<file path="src/rtl/qspi_pkg.sv">
// Shared constants and FSM encoding for the QSPI-to-RAM bridge.
package qspi_pkg;

  localparam logic [7:0] CMD_QWRITE       = 8'h38;
  localparam logic [7:0] CMD_QREAD        = 8'hEB;
  localparam int         RD_DUMMY_DEFAULT = 2;

  typedef enum logic [2:0] {
    IDLE,
    CMD,
    ADDR,
    WDATA,
    DUMMY,
    RDATA,
    IGNORE
  } state_t;

endpackage

</file>
<file path="src/rtl/qspi_ram_bridge_if.sv">
// Byte-wide RAM port shared by the bridge (master) and the operand/result RAM (slave).
interface qspi_ram_bridge_if #(
  parameter int addr_width = 8
);
  // Strobe semantics, no backpressure: ram_wen/ram_ren are single-clk strobes qualified by ram_addr
  // in the same clk; ram_rdata is valid the clk after ram_ren. wen and ren are never high together.
  logic [addr_width-1:0] ram_addr;
  logic [7:0]            ram_wdata;
  logic                  ram_wen;
  logic                  ram_ren;
  logic [7:0]            ram_rdata;

  modport master (
    output ram_addr, ram_wdata, ram_wen, ram_ren,
    input  ram_rdata
  );

  modport slave (
    input  ram_addr, ram_wdata, ram_wen, ram_ren,
    output ram_rdata
  );
endinterface

</file>
<file path="src/rtl/qspi_edge_sync.sv">
// Two-flop synchronisers for the QSPI pins plus edge detect on synchronised sclk and cs_n.
module qspi_edge_sync (
  input  logic       clk,
  input  logic       rst,
  input  logic       sclk,
  input  logic       cs_n,
  input  logic [3:0] sio,
  output logic       sclk_rise,
  output logic       sclk_fall,
  output logic       cs_rise,
  output logic       cs_fall,
  output logic [3:0] sio_s
);

  logic       sclk_m, sclk_s, sclk_d;
  logic       cs_m, cs_s, cs_d;
  logic [3:0] sio_m;

  // cs_n flops reset low so a host still holding cs_n low after reset cannot look like a fresh fall.
  always_ff @(posedge clk or posedge rst) begin
    if (rst) begin
      sclk_m <= 1'b0;
      sclk_s <= 1'b0;
      sclk_d <= 1'b0;
      cs_m   <= 1'b0;
      cs_s   <= 1'b0;
      cs_d   <= 1'b0;
      sio_m  <= 4'h0;
      sio_s  <= 4'h0;
    end else begin
      sclk_m <= sclk;
      sclk_s <= sclk_m;
      sclk_d <= sclk_s;
      cs_m   <= cs_n;
      cs_s   <= cs_m;
      cs_d   <= cs_s;
      sio_m  <= sio;
      sio_s  <= sio_m;
    end
  end

  assign sclk_rise = sclk_s & ~sclk_d;
  assign sclk_fall = ~sclk_s & sclk_d;
  assign cs_rise   = cs_s & ~cs_d;
  assign cs_fall   = ~cs_s & cs_d;

endmodule

</file>
<file path="src/rtl/qspi_ram_bridge.sv">
// Quad-SPI slave that turns host write/read frames into byte accesses on the operand/result RAM.
module qspi_ram_bridge
  import qspi_pkg::*;
#(
  parameter int addr_width = 8,
  parameter int RD_DUMMY   = RD_DUMMY_DEFAULT
) (
  input  logic                clk,
  input  logic                rst,
  input  logic                qspi_sclk,
  input  logic                qspi_cs_n,
  input  logic [3:0]          qspi_sio_in,
  output logic [3:0]          qspi_sio_out,
  output logic                qspi_sio_oe,
  qspi_ram_bridge_if.master   ram,
  output logic                frame_done,
  output state_t              fsm_state
);

  localparam logic [3:0] DUMMY_LAST = 4'(RD_DUMMY - 1);

  logic       sclk_rise, sclk_fall, cs_rise, cs_fall;
  logic [3:0] sio_s;

  qspi_edge_sync u_sync (
    .clk       (clk),
    .rst       (rst),
    .sclk      (qspi_sclk),
    .cs_n      (qspi_cs_n),
    .sio       (qspi_sio_in),
    .sclk_rise (sclk_rise),
    .sclk_fall (sclk_fall),
    .cs_rise   (cs_rise),
    .cs_fall   (cs_fall),
    .sio_s     (sio_s)
  );

  state_t                state_q, state_d;
  logic                  nib_q;
  logic [3:0]            rx_hi_q;
  logic [3:0]            dcnt_q;
  logic                  is_write_q, wrote_q;
  logic [addr_width-1:0] addr_q;
  logic [7:0]            wdata_q, rd_buf_q;
  logic [3:0]            tx_lo_q, sio_out_q;
  logic                  wen_q, ren_q, load_q, oe_q, done_q;
  logic [7:0]            rx_byte;
  logic                  byte_done;

  assign rx_byte   = {rx_hi_q, sio_s};
  assign byte_done = !cs_rise && sclk_rise && nib_q &&
                     (state_q == CMD || state_q == ADDR || state_q == WDATA);

  always_ff @(posedge clk or posedge rst) begin
    if (rst) state_q <= IDLE;
    else     state_q <= state_d;
  end

  always_comb begin
    state_d = state_q;
    if (cs_rise) begin
      state_d = IDLE;
    end else begin
      case (state_q)
        IDLE:  if (cs_fall) state_d = CMD;
        CMD:   if (byte_done)
                 state_d = (rx_byte == CMD_QWRITE || rx_byte == CMD_QREAD) ? ADDR : IGNORE;
        ADDR:  if (byte_done) state_d = is_write_q ? WDATA : DUMMY;
        DUMMY: if (sclk_rise && dcnt_q == DUMMY_LAST) state_d = RDATA;
        default: ;
      endcase
    end
  end

  always_ff @(posedge clk or posedge rst) begin
    if (rst) begin
      nib_q      <= 1'b0;
      rx_hi_q    <= 4'h0;
      dcnt_q     <= 4'h0;
      is_write_q <= 1'b0;
      wrote_q    <= 1'b0;
      addr_q     <= '0;
      wdata_q    <= 8'h00;
      rd_buf_q   <= 8'h00;
      tx_lo_q    <= 4'h0;
      sio_out_q  <= 4'h0;
      wen_q      <= 1'b0;
      ren_q      <= 1'b0;
      load_q     <= 1'b0;
      oe_q       <= 1'b0;
      done_q     <= 1'b0;
    end else begin
      wen_q  <= 1'b0;
      ren_q  <= 1'b0;
      done_q <= 1'b0;
      load_q <= ren_q;
      oe_q   <= (state_d == RDATA);
      // The RAM has captured the address by the end of a strobe clk, so step to the next byte.
      if (wen_q || ren_q) addr_q <= addr_q + 1'b1;
      if (load_q)         rd_buf_q <= ram.ram_rdata;

      if (cs_rise) begin
        done_q  <= wrote_q;
        wrote_q <= 1'b0;
        nib_q   <= 1'b0;
      end else begin
        case (state_q)
          IDLE: begin
            nib_q     <= 1'b0;
            dcnt_q    <= 4'h0;
            wrote_q   <= 1'b0;
            sio_out_q <= 4'h0;
          end
          CMD, ADDR, WDATA: begin
            if (sclk_rise) begin
              if (!nib_q) rx_hi_q <= sio_s;
              nib_q <= ~nib_q;
            end
            if (byte_done) begin
              if (state_q == CMD) begin
                is_write_q <= (rx_byte == CMD_QWRITE);
              end else if (state_q == ADDR) begin
                addr_q <= addr_width'(rx_byte);
                dcnt_q <= 4'h0;
                if (!is_write_q) ren_q <= 1'b1;
              end else begin
                wen_q   <= 1'b1;
                wdata_q <= rx_byte;
                wrote_q <= 1'b1;
              end
            end
          end
          DUMMY: if (sclk_rise) dcnt_q <= dcnt_q + 1'b1;
          RDATA: begin
            // High nibble goes out first; its low half is parked so rd_buf can take the prefetch.
            if (sclk_fall) begin
              if (!nib_q) begin
                sio_out_q <= rd_buf_q[7:4];
                tx_lo_q   <= rd_buf_q[3:0];
                ren_q     <= 1'b1;
              end else begin
                sio_out_q <= tx_lo_q;
              end
              nib_q <= ~nib_q;
            end
          end
          default: ;
        endcase
      end
    end
  end

  assign ram.ram_addr  = addr_q;
  assign ram.ram_wdata = wdata_q;
  assign ram.ram_wen   = wen_q;
  assign ram.ram_ren   = ren_q;
  assign qspi_sio_out  = sio_out_q;
  assign qspi_sio_oe   = oe_q;
  assign frame_done    = done_q;
  assign fsm_state     = state_q;

endmodule
</file>
<file path="src/flat_wrapper.sv">
// flat-port wrapper written by rule: the top's interface ports become plain ports
module qspi_ram_bridge_flat import qspi_pkg::*;
#(
  parameter int addr_width = 8,
  parameter int RD_DUMMY   = RD_DUMMY_DEFAULT
)
  (clk, rst, qspi_sclk, qspi_cs_n, qspi_sio_in, qspi_sio_out, qspi_sio_oe, frame_done, fsm_state, ram_ram_addr, ram_ram_wdata, ram_ram_wen, ram_ram_ren, ram_ram_rdata);
  qspi_ram_bridge_if #(.addr_width(addr_width)) ram_i ();
  input  logic clk;
  input  logic rst;
  input  logic qspi_sclk;
  input  logic qspi_cs_n;
  input  logic [3:0] qspi_sio_in;
  output logic [3:0] qspi_sio_out;
  output logic qspi_sio_oe;
  output logic frame_done;
  output state_t fsm_state;
  output wire logic [$bits(ram_i.ram_addr)-1:0] ram_ram_addr;
  output wire logic [$bits(ram_i.ram_wdata)-1:0] ram_ram_wdata;
  output wire logic [$bits(ram_i.ram_wen)-1:0] ram_ram_wen;
  output wire logic [$bits(ram_i.ram_ren)-1:0] ram_ram_ren;
  input wire logic [$bits(ram_i.ram_rdata)-1:0] ram_ram_rdata;
  assign ram_ram_addr = ram_i.ram_addr;
  assign ram_ram_wdata = ram_i.ram_wdata;
  assign ram_ram_wen = ram_i.ram_wen;
  assign ram_ram_ren = ram_i.ram_ren;
  assign ram_i.ram_rdata = ram_ram_rdata;
  qspi_ram_bridge #(.addr_width(addr_width), .RD_DUMMY(RD_DUMMY)) u_core (.clk(clk), .rst(rst), .qspi_sclk(qspi_sclk), .qspi_cs_n(qspi_cs_n), .qspi_sio_in(qspi_sio_in), .qspi_sio_out(qspi_sio_out), .qspi_sio_oe(qspi_sio_oe), .ram(ram_i), .frame_done(frame_done), .fsm_state(fsm_state));
endmodule
</file>
<file path="config.mk">
export PLATFORM = asap7
export DESIGN_NAME = qspi_ram_bridge_flat
export DESIGN_NICKNAME = d
export VERILOG_FILES = /design/src/rtl/qspi_pkg.sv /design/src/rtl/qspi_ram_bridge_if.sv /design/src/rtl/qspi_edge_sync.sv /design/src/rtl/qspi_ram_bridge.sv /design/src/flat_wrapper.sv
export SDC_FILE = /design/constraint.sdc
export NUM_CORES = 1
export LEC_CHECK = 0
export BUFFER_PORTS_ARGS = -buffer_cell BUFx4_ASAP7_75t_R
export CORE_AREA = 1 1 9.9 10.1
export CORNER = BC
export DETAILED_ROUTE_END_ITERATION = 7
export DIE_AREA = 0 0 10.9 11.1
export PLACE_DENSITY = 0.84
export SYNTH_ARGS = -nofsm -noshare
export SYNTH_HDL_FRONTEND = slang
export SYNTH_SLANG_ARGS = --single-unit
</file>
<file path="constraint.sdc">
# times in ps, capacitances in fF
create_clock -name clk -period 240 [get_ports clk]
set_clock_uncertainty 15 [all_clocks]
set_input_delay 24 -clock clk [delete_from_list [all_inputs] [get_ports clk]]
set_output_delay 24 -clock clk [all_outputs]
set_load 2 [all_outputs]
</file>
* After elaboration in Yosys (flattened, before gate mapping)
Index checks and enable logic that the tools add are counted.
** Storage, ports and cells
- Output and inout bits :: 27
- Latch bits :: 0
- Bits in writable memories :: 0
- Memories :: 0
- Register bits :: 65
- Bits in read-only memories :: 0
** Operators by class
- Mux-type cells :: 45
- Reduce and logical (&&, ||, !) cells :: 23
- Bitwise gates (word level) :: 12
- Magnitude comparators :: 0
- $add $sub $neg :: 2
- Shift-type cells :: 0
- Eq/ne operators :: 19
- Divide/modulo/power cells :: 0
- $mul :: 0
** Operator list (number)
- 2-to-1 mux 8 bit :: 6
- 2-to-1 mux 4 bit :: 6
- 2-to-1 mux 3 bit :: 7
- 2-to-1 mux 1 bit :: 20
- AND reduction 4 bit :: 4
- one-hot mux 3 bit (4 select lines) :: 1
- one-hot mux 4 bit (3 select lines) :: 1
- == test 3 bit, second input constant :: 3
- inequality test 3 x 1 -> 1 bit, second input constant :: 3
- adder 8 x 1 -> 8 bit, second input constant :: 1
- == test 8 x 6 -> 1 bit, second input constant :: 1
- == test 8 bit, second input constant :: 1
- inequality test 2 x 1 -> 1 bit, second input constant :: 4
- inverter 1 bit :: 8
- one-hot mux 4 bit (2 select lines) :: 1
- == test 3 x 2 -> 1 bit, second input constant :: 2
- inequality test 3 x 2 -> 1 bit, second input constant :: 2
- AND reduction 3 bit :: 2
- AND reduction 6 bit :: 1
- nonzero test 3 bit :: 2
- AND reduction 5 bit :: 1
- adder 4 x 1 -> 4 bit, second input constant :: 1
- bitwise AND 1 bit :: 4
- == test 4 x 1 -> 1 bit, second input constant :: 1
- other kinds (11) :: 18

* Depth between registers and ports, before layout
Gate-level depths: netlist of run 1.
- Depth after elaboration :: 10
- Gate-level depth with buffers :: 9
- Depth with buffers taken out :: 6

* By module
From an unflattened synthesis of run 1, not the netlist that was laid out.
** Unflattened totals
- Cell total of the unflattened synthesis :: 297
- Area total of the unflattened synthesis :: 44.877 µm²
** Modules (own cells, without submodules)
- qspi_ram_bridge :: seq. area each 19.333 µm², cells an instance 265, times used 1, area an instance 38.404 µm²
- qspi_edge_sync :: seq. area each 5.307 µm², cells an instance 32, times used 1, area an instance 6.474 µm²

* Worst setup path before layout of run 1
OpenSTA, ideal clock, no wires.
- Kind :: flip-flop to flip-flop
- Start point :: register u_core.nib_q
- End point :: register u_core.oe_q, in the netlist u_core.qspi_sio_oe
- Setup time :: 14.8 ps
- Cell stages (with the launch flop) :: 9
- Data required time :: 210.2 ps
- Buffers on the path :: 2
- Slack :: 22.2 ps
- Data arrival time :: 188.1 ps
- Path through :: DFFASRHQNx1 > BUFx6f > INVx4 > AND4x1 > BUFx6f > AND2x4 > AND4x1 > AO221x1 > AND3x2
** Between the ends
- Longest elaborated chain between the ends :: 6
- Elaborated cells between the ends (all ways) :: 7
- Classes of those cells :: eq/ne (1); mux (4); reduce/logical (2)
** RTL lines
- start, declared :: line qspi_ram_bridge.sv:39 : logic nib_q;
- start signal, assigned :: line qspi_ram_bridge.sv:117 : nib_q <= ~nib_q;
- start signal, assigned :: line qspi_ram_bridge.sv:144 : nib_q <= ~nib_q;
- logical AND 1 bit * (2 in a row) :: line qspi_ram_bridge.sv:51 : assign byte_done = !cs_rise && sclk_rise && nib_q &&
- 2-to-1 mux 3 bit (on tied branches) :: line qspi_ram_bridge.sv:68, qspi_ram_bridge.sv:66
- one-hot mux 3 bit (4 select lines) * :: line qspi_ram_bridge.sv:64 : case (state_q)
- 2-to-1 mux 3 bit * :: line qspi_ram_bridge.sv:61 : if (cs_rise) begin
- == test 3 bit * :: line qspi_ram_bridge.sv:97 : oe_q <= (state_d == RDATA);
- end signal, assigned :: line qspi_ram_bridge.sv:97
- end, declared :: line qspi_ram_bridge.sv:46 : logic wen_q, ren_q, load_q, oe_q, done_q;
Every way passes the cells marked *; elsewhere a longest branch is shown, timed or not.
A chain may end at the register's enable or synchronous reset.

* Final worst setup path of run 1
Same ends and word-level chain as after synthesis.

==> results of run 1 <==
-- layout by cell type, fill, tap and decap left out, types with 2 or more instances in the layout --
master	n
INVx2	3
BUFx4	42
OR2x2	2
AO32x1	3
NOR2x1	8
BUFx2	54
OA21x2	27
OAI22x1	5
BUFx3	6
NAND2x1	35
AO221x1	2
INVx5	3
AND2x4	3
AND5x1	3
INVx4	2
OR3x1	6
AOI21x1	4
DFFASRHQNx1	65
OAI21x1	3
OA211x2	2
XNOR2x2	3
AND3x1	10
AND4x1	6
TIEHIx1	65
AO21x1	19
INVx1	51
AND2x2	9
-- report_power, final --
part	total, uW	internal, uW	switching [uW]
Clock	261	98.9	162
Sequential	470	400	69.4
Combinational	405	220	185
-- worst max path at each step --
stage,depth (start not counted),startpoint,slack [ps],endpoint
after floorplan,8,u_core.nib_q,22,u_core.qspi_sio_oe
after global placement,6,u_core.nib_q,18,u_core.qspi_sio_oe
after detailed placement,6,u_core.nib_q,15,u_core.qspi_sio_oe
after CTS,6,u_core.nib_q,10,u_core.qspi_sio_oe
after global routing,6,u_core.nib_q,6,u_core.qspi_sio_oe
final,6,u_core.nib_q,8,u_core.qspi_sio_oe
-- worst register-to-register path: cells and delay by family (launching register included) --
family / cells / stage delay [ps]
simple gates: 4 / 117
flops: 1 / 54
compound gates: 1 / 22
buf+inv: 1 / 11
-- through the flow --
step                      util (%)  hold slack (ps)  instance area (um^2)
after CTS                     72.7           0.0628                  57.4
final                         73.0             3.26                  57.6
after detailed placement      67.1             15.3                  53.0
after global placement        67.1             15.2                  53.0
after global routing          73.0            0.302                  57.6
after floorplan                  -           -0.972                  46.9
-- per-layer routing --
| metal | routed length [um] | share of wire [%] |
|---|---|---|
| M2 | 271 | 33 |
| M3 | 455 | 56 |
| M4 | 63 | 7.7 |
| M5 | 21 | 2.6 |
| M6 | 0 | 0 |
| M7 | 0 | 0 |
-- repair_timing --
| action | in CTS | in global routing |
|---|---|---|
| hold buffers | 41 | 3 |
| setup buffers | 0 | 0 |
| endpoints found under the hold margin | 79 | 12 |
-- logic make-up after synthesis --
| family | count (synthesis) | synth area share, % |
|---|---|---|
| AO/OA/AOI/OAI | 68 | 16.7 |
| XOR/XNOR | 4 | 1.49 |
| buffers and inverters | 64 | 7.50 |
| flip-flops | 65 | 55.9 |
| other | 1 | 0.0992 |
| AND/OR/NAND/NOR | 87 | 18.4 |
-- area by class of cell --
class,count,area (um^2)
Clock buffer,11,0.962
Clock inverter,5,0.467
Sequential cell,65,24.6
Fill cell,394,21.3
Inverter,55,2.49
Timing Repair Buffer,93,8.16
Tap cell,66,1.92
Multi-Input combinational cell,159,16.1
Tie cell,65,2.84
==> run metrics, run 1 <==
# IOs=43; crit-path max cell delay=54 ps; critical path arrival=249 ps; r2r startpoint=u_core.nib_q; CTS tree=done; critical path's slowest cell=DFFASRHQNx1; M2 GRT Util=17.4%; CP Data Required Time=257 ps; Reg clk slew, reported paths=27 ps; Hold Startpoint=ram_ram_rdata[2]; final worst slack=7.97 ps; first-pass GRT wire length=1330 um; Detailed Route Iter0 Violations=81; worst-path fanout max=6; pin count of the biggest net entering global routing=66; Tcrit/Tclk final=96.7%; cell taking the most area after synthesis=DFFASRHQNx1; Final Hold Fails=0; layer carrying the most global-route usage=M3; Initial Utilization=55.9%; WS Path Type=register to register; CP most frequent cell=AND4x1; cells after synthesis=289; area share of the leading cell type in the synthesized netlist=55.9%; main flop type after synthesis=DFFASRHQNx1; Worst Hold Class=input port to register; final wirelength=813 um; run status=complete, no violations; Placeable Area=78.9 um^2; # rows=33; Worst setup EP type=register; most frequent cell after synthesis=DFFASRHQNx1; Slew @ Worst Pin=133 ps; wire per inst=1.57 um; post-synthesis sequential area ratio=55.9%; startpoint types=register; Post-synth ARST share=100%; Placer Congestion=0.543; TritonCTS buffer count=9; worst vdd ir=0.00552 V; Syn Std Cell Area=44.1 um^2; Yosys reg bits=65; Leak=0.0276 uW; clk root buf=BUFx2; I/O Buffers=42; Largest delay share family, worst path=simple AND/OR/NAND/NOR gates; pre-CTS WS=15.1 ps; power density cells=19700 nW/um^2; Inst Count DP=459; hold path cells=4; DRC Markers=0; setup TNS=0 ps; min Tclk post-route=232 ps; FF-to-FF setup slack=8 ps; DP HPWL=554 um; Syn Area/Cell=0.153 um^2; Clock Path Buffers=2; die width=10.9 um; fmax=4.31 GHz; via count=3144; Cell variety after synth=35; grt M4 use=2.07%; Die H=11.1 um; top cells by area, synth=DFFASRHQNx1 56%, NAND2x1 6.9%, OA21x2 6.2%, INVx1 5.2%, AO21x1 3.8%; via count of the first global-routing pass=2893; WHS Endpoint=u_core.rd_buf_q[2]; vias per cell=6.06; Synth warnings=1; Pre-antenna DRT Iters=4; critical path, cell by cell=INVx4 -> AND4x1 -> AND2x4 -> AND4x1 -> AO221x1 -> AND3x2; ant diodes=0; FF-to-FF End=u_core.qspi_sio_oe; commonest cells in the netlist=65 x DFFASRHQNx1, 52 x INVx1, 35 x NAND2x1, 27 x OA21x2, 19 x AO21x1; layout cell share with drive strength beyond 1=36.0%; final cell count without fillers=519; CP Buf/Inv Count=1; worst skew pair latency=47 ps; overall power=1140 uW; # setup viols final=0; RSZ-0062 raised after global routing=no; Final Max Tran Viols=0; die area=121 um^2; clk sinks=65; Total Nets Final=464; CTS H-tree lvls=3; Gates resized, CTS repair=0; Total GRT Usage=8.54%; Congestion Overflow GR=0; Layout area overhead=30.6%; M3 GRT Util=19.0%; Slew HR=58.4%; max_cap viols=0; worst reg2reg path depth=6; ANT nets after route=0
Power figures use the tool's default switching activity.
==> inputs of run 2 (changes only) <==
CELL_PAD_IN_SITES_DETAIL_PLACEMENT = 0   (was default)
CELL_PAD_IN_SITES_GLOBAL_PLACEMENT = 1   (was default)
CORE_AREA = 1 1 10.8 11   (was 1 1 9.9 10.1)
DIE_AREA = 0 0 11.8 12   (was 0 0 10.9 11.1)
PLACE_DENSITY = 0.85   (was 0.84)
SLEW_MARGIN = 10   (was default)
==> run metrics, run 2 (synthesis gave the netlist of run 1 again) <==
run status=complete, no violations; DP HPWL=569 um (+2.7%); worst skew pair latency=46 ps (about the same); CTS tree=done; pin count of the biggest net entering global routing=42 (-36%); Multi-input gate area=16.1 um^2 (unchanged); Congestion Overflow GR=0 (unchanged); Slew HR=67.9% (+9.5 points); design area=57.8 um^2 (+0.33%); Tcrit/Tclk final=95.6% (-1.0 points); first-pass GRT wire length=1320 um (-0.83%); fmax=4.36 GHz (+1.1%); Leak=0.0276 uW (+0.30%); Final Hold Fails=0 (unchanged); wire per inst=1.49 um (-4.9%); setup TNS=0 ps (unchanged); WS Path Type=register to register; min Tclk post-route=230 ps (-2.48 ps); RSZ-0062 raised after global routing=no; Layout area overhead=31.0%; Worst setup EP type=register; clk sinks=65 (unchanged); Total Nets Final=463 (-0.22%); Hold Buf Count CTS=42 (+2.4%); critical path arrival=248 ps (about the same); Post-CTS Setup Bufs=0 (unchanged); final worst slack=10.5 ps (+2.48 ps); WHS=3.16 ps (-0.102 ps); # rows=36 (+9.1%); ANT nets after route=0 (unchanged); DRC Markers=0 (unchanged); Die H=12 um (+8.1%); worst reg2reg path depth=7 (+1); Reg clk slew, reported paths=27 ps (about the same); die area=142 um^2 (+17%); CP Data Required Time=258 ps (about the same); vias per cell=5.85 (-3.4%); via count=3065 (-2.5%); Detailed Route Iter0 Violations=40 (-51%); Final Max Tran Viols=0 (unchanged); # fillers=533 (+35%); die width=11.8 um (+8.3%); max_cap viols=0 (unchanged); Register Area=24.6 um^2 (unchanged); ant diodes=0 (unchanged); DP Area=53.2 um^2 (+0.50%); Gates resized, CTS repair=0 (unchanged); TritonCTS buffer count=9 (unchanged); clk root buf=BUFx2; Initial Utilization=46.4% (-9.5 points); # setup viols final=0 (unchanged); final wirelength=781 um (-3.9%); power density cells=19800 nW/um^2 (+0.25%); Placer Congestion=0.581 (+7.1%); Slew @ Worst Pin=103 ps (-30.3 ps); CTS H-tree lvls=3 (unchanged); startpoint types=register; most frequent cells in the layout=65 x DFFASRHQNx1, 65 x TIEHIx1, 51 x INVx1, 51 x BUFx2, 42 x BUFx4; pre-CTS WS=14.3 ps (-0.844 ps); worst-path fanout max=8 (+2); worst vdd ir=0.00492 V (-11%); via count of the first global-routing pass=2907 (+0.48%); Finished Core Util=60.8% (-12 points); Worst Hold Class=input port to asynchronous set/reset pin; Placeable Area=95.0 um^2 (+20%); I/O Buffers=42 (unchanged); # IOs=43 (unchanged); Clock Path Buffers=2 (unchanged); Pre-antenna DRT Iters=4 (unchanged); Total GRT Usage=7.09% (-1.5 points); layout cell share with drive strength beyond 1=35.8% (-0.14 points)
run 2: stage by stage:
step | total power (uW) | cells
floorplan | 777 | 353
detailed placement | 868 | 466
global placement | 863 | 466
CTS | 1150 | 524
global route | 1180 | 524
finish | 1140 | 524
run 2: metal layers:
layer	track usage, %	up-vias	routed length [um]
M4	2.12	32	64
M2	15.1	1700	279
M3	14.8	146	410
M6	0	0	0
M1	-	1187	-
M5	2.63	0	26
M7	0	-	0
run 2: final cells by class:
cell class	count	share of cell area (%)
sequential	65	42.6
multi-input combinational	159	27.9
timing repair buffer	92	14.0
tie	65	4.92
inverter	55	4.31
tap	72	3.63
clock buffer	11	1.84
clock inverter	5	0.757
run 2: power breakdown:
| group | internal [uW] | switching, uW |
|---|---|---|
| clock | 110 | 160 |
| combinational | 220 | 181 |
| sequential | 400 | 69.9 |
run 2: worst max-delay path, cell delays in order, from the launching register on:
cell,delay (ps)
DFFASRHQNx1,54
INVx4,11
AND4x1,39
BUFx3,22
AND2x4,18
AO22x1,19
AO22x2,18
AND3x2,20
run 2: path summary, 6_finish.rpt:
| kind | start | endpoint | slack [ps] |
|---|---|---|---|
| worst max-delay path | u_core.nib_q | u_core.qspi_sio_oe | 10 |
| worst min register to register | u_core.u_sync.sclk_m | u_core.u_sync.sclk_s | 15 |
| worst max register to register | u_core.nib_q | u_core.qspi_sio_oe | 10 |
| worst min-delay path | rst | u_core.rd_buf_q[2] | 3 |
| min in group clk | ram_ram_rdata[2] | u_core.rd_buf_q[2] | 3 |
| max in group asynchronous | rst | u_core.ram.ram_addr[5] | 139 |
==> inputs of run 3 (changes only) <==
RECOVER_POWER = 100   (was default)
SKIP_LAST_GASP = 1   (was default)
==> run metrics, run 3 (synthesis gave the netlist of run 1 again) <==
I/O Buffers=42 (unchanged); WS Path Type=register to register; Seq pwr share=41.4% (+0.2 points); critical path arrival=250 ps (+2 ps); Congestion Overflow GR=0 (unchanged); setup TNS=0 ps (unchanged); Clk pwr share=23.8% (about the same); TritonCTS buffer count=9 (unchanged); ant diodes=0 (unchanged); Inst Count DP=466 (unchanged); Slew HR=51.8% (-16 points); layout cell share with drive strength beyond 1=35.2% (-0.66 points); Placeable Area=95.0 um^2 (unchanged); clk sinks=65 (unchanged); Clock Path Buffers=2 (unchanged); Total Nets Final=463 (unchanged); CP Data Required Time=259 ps (about the same); design area=57.5 um^2 (-0.50%); Leak=0.0272 uW (-1.7%); die width=11.8 um (unchanged); wl on M2=281 um (+0.72%); Tcrit/Tclk final=96.4% (+0.78 points); WHS=3.20 ps (+0.0446 ps); Die H=12 um (unchanged); Reg clk slew, reported paths=27 ps (about the same); Post-CTS Setup Bufs=0 (unchanged); Sw Ratio=36.1% (+0.072 points); final cell count without fillers=524 (unchanged); wire per inst=1.49 um (unchanged); max_cap viols=0 (unchanged); Slew @ Worst Pin=154 ps (+51.5 ps); ANT nets after route=0 (unchanged); Hold Buf Count CTS=42 (unchanged); DP HPWL=569 um (unchanged); # IOs=43 (unchanged); Total GRT Usage=7.09% (unchanged); die area=142 um^2 (unchanged); fmax=4.32 GHz (-0.81%); M4 routed WL=66 um (+3.1%); max layer used=M5; worst skew pair latency=46 ps (about the same); CTS H-tree lvls=3 (unchanged); Final Hold Fails=0 (unchanged); vias per cell=5.83 (-0.29%); Power Internal=726 uW (-0.69%); pre-CTS WS=14.3 ps (unchanged); Pre-antenna DRT Iters=3 (-1); DRC Markers=0 (unchanged); final worst slack=8.58 ps (-1.87 ps); Sw Pwr=410 uW (-0.38%); clk root buf=BUFx2; first-pass GRT wire length=1320 um (unchanged); via count=3056 (-0.29%); worst-path fanout max=8 (unchanged); Layout area overhead=30.4%; RSZ-0062 raised after global routing=no; Worst Hold Class=input port to register; DP Area=53.2 um^2 (unchanged); startpoint types=register; Initial Utilization=46.4% (unchanged); min Tclk post-route=231 ps (+1.87 ps); Worst setup EP type=register; power density cells=19700 nW/um^2 (about the same); Placer Congestion=0.581 (unchanged); Final Max Tran Viols=0 (unchanged); Detailed Route Iter0 Violations=35 (-13%); via count of the first global-routing pass=2907 (unchanged); pin count of the biggest net entering global routing=42 (unchanged); worst vdd ir=0.00489 V (-0.49%); routed wl M3=407 um (-0.73%); most frequent cells in the layout=65 x DFFASRHQNx1, 65 x TIEHIx1, 56 x BUFx2, 52 x INVx1, 42 x BUFx4; Comb pwr share=34.7% (-0.4 points); run status=complete, no violations; # setup viols final=0 (unchanged); final wirelength=781 um (unchanged); Gates resized, CTS repair=0 (unchanged); CTS tree=done; # rows=36 (unchanged)
run 3: cell types whose count changed in the layout (fill, tap and decap cells not counted):
| cell | change |
|---|---|
| AND2x4 | -2 |
| INVx2 | -1 |
| AO22x1 | +1 |
| OR3x2 | -1 |
| BUFx2 | +5 |
| INVx1 | +1 |
| AO22x2 | -1 |
| AND2x2 | +2 |
| BUFx6f | -1 |
| OR3x1 | +1 |
| BUFx3 | -4 |
run 3: layer usage:
metal	global-route usage, %	vias up
M6	0	0
M5	2.63	0
M3	14.8	141
M7	0	-
M1	-	1187
M2	15.1	1700
M4	2.12	28
run 3: layout make-up:
type                            instances  area (um^2)
Clock buffer                           11         1.06
Clock inverter                          5        0.437
Fill cell                             541         37.5
Inverter                               55         2.48
Multi-Input combinational cell        159         16.0
Sequential cell                        65         24.6
Tap cell                               72         2.10
Tie cell                               65         2.84
Timing Repair Buffer                   92         7.98
run 3: final timing paths:
path	endpoint	slack, ps	startpoint	cells after the start
worst max-delay path	u_core.qspi_sio_oe	9	u_core.nib_q	7
worst min-delay path	u_core.rd_buf_q[2]	3	ram_ram_rdata[2]	4
worst max register to register	u_core.qspi_sio_oe	9	u_core.nib_q	7
worst min register to register	u_core.u_sync.sclk_s	15	u_core.u_sync.sclk_m	1
max in group asynchronous	u_core.ram.ram_addr[5]	73	rst	5
min in group asynchronous	u_core.rd_buf_q[2]	25	rst	4
run 3: metrics by stage:
step | utilization [%] | power (uW)
detailed placement | 56.0 | 868
global placement | 56.0 | 863
finish | 60.5 | 1140
floorplan | - | 777
CTS | 60.8 | 1150
global route | 60.5 | 1180
run 3: power by group through the flow:
stage	sequential [uW]	combinational (uW)	clock [uW]
4_1_cts	471	403	273
2_1_floorplan	462	315	0
3_3_place_gp	479	384	0
5_1_grt	476	413	286
3_5_place_dp	480	387	0
6_report	470	394	271
run 3: critical path: stages (launching register included):
cell	delay, ps
DFFASRHQNx1	54
INVx4	11
AND4x1	38
BUFx2	24
AND2x4	19
AO22x1	18
AO22x1	19
AND3x2	21
